$ cat config.mk
export PLATFORM = ihp-sg13g2
export DESIGN_NAME = ps2_frame_ctrl
export DESIGN_NICKNAME = d
export VERILOG_FILES = /design/src/rtl/ps2_frame_ctrl.sv
export SDC_FILE = /design/constraint.sdc
export NUM_CORES = 1
export LEC_CHECK = 0
export ABC_AREA = 1
export ABC_CLOCK_PERIOD_IN_PS = 1100
export BUFFER_PORTS_ARGS = -buffer_cell sg13g2_buf_2
export CORE_ASPECT_RATIO = 0.9
export CORE_UTILIZATION = 30
export CTS_CLUSTER_SIZE = 5
export DETAILED_ROUTE_END_ITERATION = 12
export GPL_TIMING_DRIVEN = 0
export HOLD_SLACK_MARGIN = 0.1
export PLACE_DENSITY = 0.46
export SETUP_SLACK_MARGIN = 0.1
export SYNTH_ARGS = -nofsm -noshare
export SYNTH_HDL_FRONTEND = slang
export SYNTH_SLANG_ARGS = --single-unit
$ cat constraint.sdc
create_clock -name clk -period 1.1 [get_ports clk]
set_input_delay 0.11 -clock clk [delete_from_list [all_inputs] [get_ports clk]]
set_output_delay 0.11 -clock clk [all_outputs]
set_load 0.01 [all_outputs]
$ cat src/rtl/ps2_frame_ctrl.sv
// PS/2 11-bit frame receiver. It checks parity, the stop bit and the inter-bit timeout, and feeds a one-entry valid/ack buffer.
// Results appear the cycle after the stop-bit edge. A good frame that arrives while the buffer is full is dropped and sets the sticky overrun flag.
module ps2_frame_ctrl #(
    parameter int TIMEOUT = 4096
) (
    input  logic       clk,
    input  logic       reset,
    input  logic       data,
    input  logic       en,
    input  logic       ack,
    output logic [7:0] code,
    output logic       valid,
    output logic       err,
    output logic       overrun,
    output logic       busy
);
    localparam int TW = $clog2(TIMEOUT + 1);
    localparam logic [TW-1:0] TMAX = TW'(TIMEOUT);

    typedef enum logic [1:0] {IDLE, DATA, PARITY, STOP} state_t;

    state_t        state;
    logic [7:0]    sr;
    logic          p;
    logic [2:0]    bcnt;
    logic [TW-1:0] tcnt;
    logic          good;

    assign good = data & (^{sr, p});
    assign busy = (state != IDLE);

    always_ff @(posedge clk or posedge reset) begin
        if (reset) begin
            state   <= IDLE;
            sr      <= 8'h00;
            p       <= 1'b0;
            bcnt    <= 3'd0;
            tcnt    <= '0;
            code    <= 8'h00;
            valid   <= 1'b0;
            err     <= 1'b0;
            overrun <= 1'b0;
        end else begin
            err <= 1'b0;

            if (ack && valid) begin
                valid   <= 1'b0;
                overrun <= 1'b0;
            end

            // Gap timer only runs on strobe-free cycles, so a strobe on the expiry edge wins.
            if (state != IDLE && !en) begin
                if (tcnt != TMAX) begin
                    tcnt <= tcnt + 1'b1;
                end
                if (tcnt == TMAX - 1'b1) begin
                    state <= IDLE;
                    err   <= 1'b1;
                end
            end

            if (en) begin
                case (state)
                    IDLE: begin
                        if (!data) begin
                            state <= DATA;
                            bcnt  <= 3'd0;
                            tcnt  <= '0;
                        end
                    end
                    DATA: begin
                        sr   <= {data, sr[7:1]};
                        bcnt <= bcnt + 1'b1;
                        tcnt <= '0;
                        if (bcnt == 3'd7) begin
                            state <= PARITY;
                        end
                    end
                    PARITY: begin
                        p     <= data;
                        tcnt  <= '0;
                        state <= STOP;
                    end
                    STOP: begin
                        state <= IDLE;
                        tcnt  <= '0;
                        if (good) begin
                            if (!valid || ack) begin
                                code    <= sr;
                                valid   <= 1'b1;
                                overrun <= 1'b0;
                            end else begin
                                overrun <= 1'b1;
                            end
                        end else begin
                            err <= 1'b1;
                        end
                    end
                    default: state <= IDLE;
                endcase
            end
        end
    end
endmodule

---- Word-level counts from Yosys, hierarchy flattened ----
Index checks and enable logic that the tools add are counted.
cells by class
  $add $sub $neg .......................... 2
  equality and inequality tests ........... 7
  muxes and demuxes ....................... 28
  bitwise gates (word level) .............. 1
  reduce and logical (&&, ||, !) cells .... 14
operators with widths
  operator                                                           count
  13-bit two-way mux                                                 4
  13-bit case mux with 2 select lines                                1
  1-bit two-way mux                                                  15
  13-bit by 1-bit adder with 13-bit output, second input constant    1
  13-bit by 12-bit == test with 1-bit output, second input constant  1
  13-bit != test, second input constant                              1
  2-bit two-way mux                                                  5
  9-bit parity                                                       1
  2-bit case mux with 4 select lines                                 1
  3-bit case mux with 2 select lines                                 1
  2-bit == test, second input constant                               2
  2-bit AND reduction                                                2
  4-bit AND reduction                                                1
  2-bit nonzero test                                                 2
  3-bit by 1-bit adder with 3-bit output, second input constant      1
  3-bit == test, second input constant                               1
  3-bit two-way mux                                                  1
  3-bit AND reduction                                                1
  3-bit OR reduction                                                 1
  2-bit by 1-bit == test with 1-bit output, second input constant    1
  1-bit logical AND                                                  2
  1-bit zero test                                                    2
  2-bit zero test                                                    1
  2-bit != test, second input constant                               1
  2 further kinds                                                    2
storage, ports and cells
  flip-flop bits (word level) ............. 38
  input port bits ......................... 5
  output and inout port bits .............. 12
  logic and storage cells ................. 61

---- Depth between registers and ports, before layout ----
  word-level depth ........................ 6
  gate-level depth with buffers ........... 11
  mapped depth without buffers ............ 11

---- Worst setup path before layout ----
Ideal clock, no wire load.
  kind .................................... flip-flop to flip-flop
  start ................................... register sr[5]
  end ..................................... register code[0]
  library setup time ...................... 0.120 ns
  arrival time ............................ 0.920 ns
  data required time ...................... 0.980 ns
  path slack .............................. 0.060 ns
  cell stages (with the launch flop) ...... 10
  buffers on the path ..................... 0
  clock period less this slack ............ 1.040 ns
  cells stage by stage .................... dfrbpq_1 xor2_1 nand2_2 nand2_2 nand2_2 nand3_1 nand2_2 nor3_2 nand3_1 nand2_1
on the way
  cells in the longest elaborated chain, start to end .. 3
RTL lines
  what                           line  text
  start: declaration             23    logic [7:0] sr;
  start signal: assignment       72    sr <= {data, sr[7:1]};
  9-bit parity                   29    assign good = data & (^{sr, p});
  1-bit bitwise AND              29
  4-bit AND reduction (no line)  -
  end signal: assignment         89    code <= sr;
  end: declaration               11    output logic [7:0] code,
No other way between the ends.
A chain may end at the register's enable or synchronous reset.

---- Worst setup path in the final report ----
  start ................................... register sr[5]
  end ..................................... register code[3]
Same word-level chain as after synthesis.

==> results.md <==
* Setup Viol. Count Final at 10
* Count leader, synth: dfrbpq_1
* Synth top area share at 0.5582
* Run status: finished with violations
* Crit end category: flop
* Final ANT Viol Nets at 0
* Initial core utilization at 0.3074
* CTS Buf Count at 9
* Most frequent cells after synthesis: dfrbpq_1 (38), nand2_1 (29), inv_1 (22)
* RSZ-0062 raised after global routing: true
* Failing checks: setup timing
* Hold Path Class: input pin to flop
* Die Span Y at 135.0 um
* Total track usage at 0.04499
* I/O Buffers at 16
* Fin crit share at 1.047
* Worst Path Required at 1220 ps
* RD Place Congestion at 0.4355
* CP Class: flop to flop
* Final Instance Count excl. Fillers at 295
* Grt total ovfl at 0
* Rel. slew slack at 0.9012
* Count of yosys warnings during synthesis at 1
* Max VDD drop at 0.006724 V
* Flip-flop and latch count after synthesis at 38
* Die X at 146.1 um
* Worst path cell trace: xor2_1 > nand2_2 > nand3_1 > nand3_1 > nand2_2 > buf_1 > nor3_2 > buf_8 > nand3_1 > nand2_1
* Vias per cell at 5.353
* Initial antenna violation count at 0
* Vias in the first global route at 1613
* Tapcell count at 0
* Post-DP HPWL at 4067 um
* Setup ws final at -51.99 ps
* Wl on Metal2 at around 3300 um
* Yosys top cell by area: dfrbpq_1
* Inst Count DP at 228
* WHS at 118.0 ps
* Syn Inst Count at approximately 200
* Slew @ Worst Pin at 247.7 ps
* Post-synthesis average cell area at 16.59 um2
* Clock insertion delay at the later pin of the skew report at 230 ps
* Critical path's largest stage delay at ~200 ps
* Maximum clock rate at 868.1 MHz
* Via count at 1579
* Clock Pin Slew Worst Setup and Hold Paths at 40 ps
* Top-Level Pins at 17
* Synth area leaders: dfrbpq_1 (56%), nand2_1 (6.3%), nand3_1 (4.4%)
* Pins over their fanout limit at 0
* Crit path launch type: flop
* Pins Over Slew Limit at 0
* Clk buf depth at 2
* Worst path most repeated cell: nand3_1
* # DRC at 0
* Cell area after synthesis at 3335 um2
* Row count at 26
* Syn-to-layout area delta at 30.36%
* LEAKAGE at roughly 0.43 uW
* Hold Violations, Final at 0
* Largest net degree at the start of global routing at 9
* WL Metal4 at between 90 and 100 um
* Layout cell share with drive strength beyond 1 at 0.3186
* CTS tree: done
* Worst slack, placed at -192.4 ps
* NumNets Final at roughly 300
* Ant diodes at 0
* P per Cell Area at roughly 1100 nW/um2
* Root buffer cell: buf_4
* Final min period at 1152 ps
* First-pass detailed-route iteration total at 4
* H-tree levels at 3
* Fillers at slightly below 700
* Data arrival, critical path at 1270 ps
* CTS Sinks at 38
* Library cells used by synthesis at 25
* Total power at 4846 uW
* Routed wire length at about 6000 um
* Core area at 10850 um2
* First-pass GRT wire length at 9806 um
* Length of routed Metal3 wiring at ~2800 um
* Number of DRC markers in iteration 0 at 41
* DR WL/cell at 20.95 um
* Register area share after synthesis at 0.5582
* Die area at 19730 um2
* Max Cap Viol at 0
* Setup TNS at -360.0 ps
* Clock skew at 4.319 ps
* CP Max Fanout at 8
* Top_reg_cell synth: dfrbpq_1
* Syn nets at 206
* Slowest CP cell: dfrbpq_2
## flip-flops by register name, indices dropped and copies added, names as in the netlist
register	cells
tcnt	13
code	8
sr	8
bcnt	3
state	2
err	1
overrun	1
p	1
valid	1
## power by group
group          switching, uW  internal [uW]  total, uW
sequential               197           2480       2680
combinational            737            756       1490
clock                    328            346        674
total                   1260           3580       4850
## path summary, 6_finish.rpt
path                                     start             endpoint  slack [ps]  cells after the start
hold reg to reg            code[5]$_DFFE_PP0P_  code[5]$_DFFE_PP0P_         290                      2
setup reg to reg             sr[5]$_DFFE_PP0P_  code[3]$_DFFE_PP0P_         -50                     10
max in group asynchronous                reset  bcnt[2]$_DFFE_PP0P_         510                      4
setup / recovery             sr[5]$_DFFE_PP0P_  code[3]$_DFFE_PP0P_         -50                     10
hold / removal                            data        p$_DFFE_PP0P_         120                      2
min in group asynchronous                reset      valid$_DFF_PP0_         270                      3
## repair_timing
item / CTS / global route
setup buffers: 39 / 12
pin swaps: 22 / 20
gates resized for setup: 24 / 30
hold buffers: 1 / 0
endpoints found under the setup margin: 24 / 31
hold endpoints to repair: 1 / 0
## per-layer routing
layer / GRT usage / part of all wire / vias to the layer above
Metal1: - / - / 868
Metal2: 0.1145 / 0.53 / 693
Metal3: 0.07107 / 0.45 / 18
Metal4: 0.0004851 / 0.015 / 0
Metal5: 0 / 0 / -
## final cells by class
| type | instances | area (um2) | area share |
|---|---|---|---|
| sequential | 38 | 1876 | 0.4316 |
| multi-input combinational | 136 | 1442 | 0.3318 |
| timing repair buffer | 79 | 676.8 | 0.1557 |
| clock buffer | 13 | 159.7 | 0.03673 |
| inverter | 23 | 145.2 | 0.03339 |
| buffer | 4 | 36.29 | 0.008347 |
| clock inverter | 2 | 10.89 | 0.002504 |
## kinds of logic (layout without fill, tap and decap cells)
group | after synthesis | after routing | synth area share
DFF | 38 | 38 | 0.5582
AOI/OAI and AO/OA | 15 | 15 | 0.04187
buffers and inverters | 27 | 121 | 0.04897
xor gates and xnor gates | 8 | 8 | 0.03482
muxes | 7 | 7 | 0.03809
and+or+nand+nor | 106 | 106 | 0.2780
## placed cells by master (no fill, tap or decap)
master         instances
a21oi_1                6
a21oi_2                3
a22oi_1                2
and2_1                 1
buf_1                 55
buf_2                 26
buf_4                 12
buf_8                  2
dfrbpq_1              30
dfrbpq_2               8
dlygate4sd3_1          1
inv_1                 20
inv_2                  2
inv_4                  3
mux2_1                 7
nand2_1               24
nand2_2               13
nand2b_1               3
nand2b_2               1
nand3_1               16
nand4_1                2
nor2_1                12
nor2_2                11
nor2b_1                2
nor2b_2                4
nor3_1                 6
nor3_2                 7
nor4_1                 2
nor4_2                 2
o21ai_1                4
xnor2_1                5
xor2_1                 3
## per-stage QoR
step / instance area, um2 / util
global placement: 3491 / 0.3217
global route: 4347 / 0.4007
finish: 4347 / 0.4007
detailed placement: 3571 / 0.3291
floorplan: 3346 / -
CTS: 4146 / 0.3821
## critical path, delay by kind of cell, from the launching register on
| family | cells | cell delay, ps |
|---|---|---|
| xor gates and xnor gates | 1 | 110 |
| buffers and inverters | 2 | 200 |
| DFF | 1 | 200 |
| and+or+nand+nor | 7 | 540 |
Note: power is estimated with default switching activity, not from simulation.
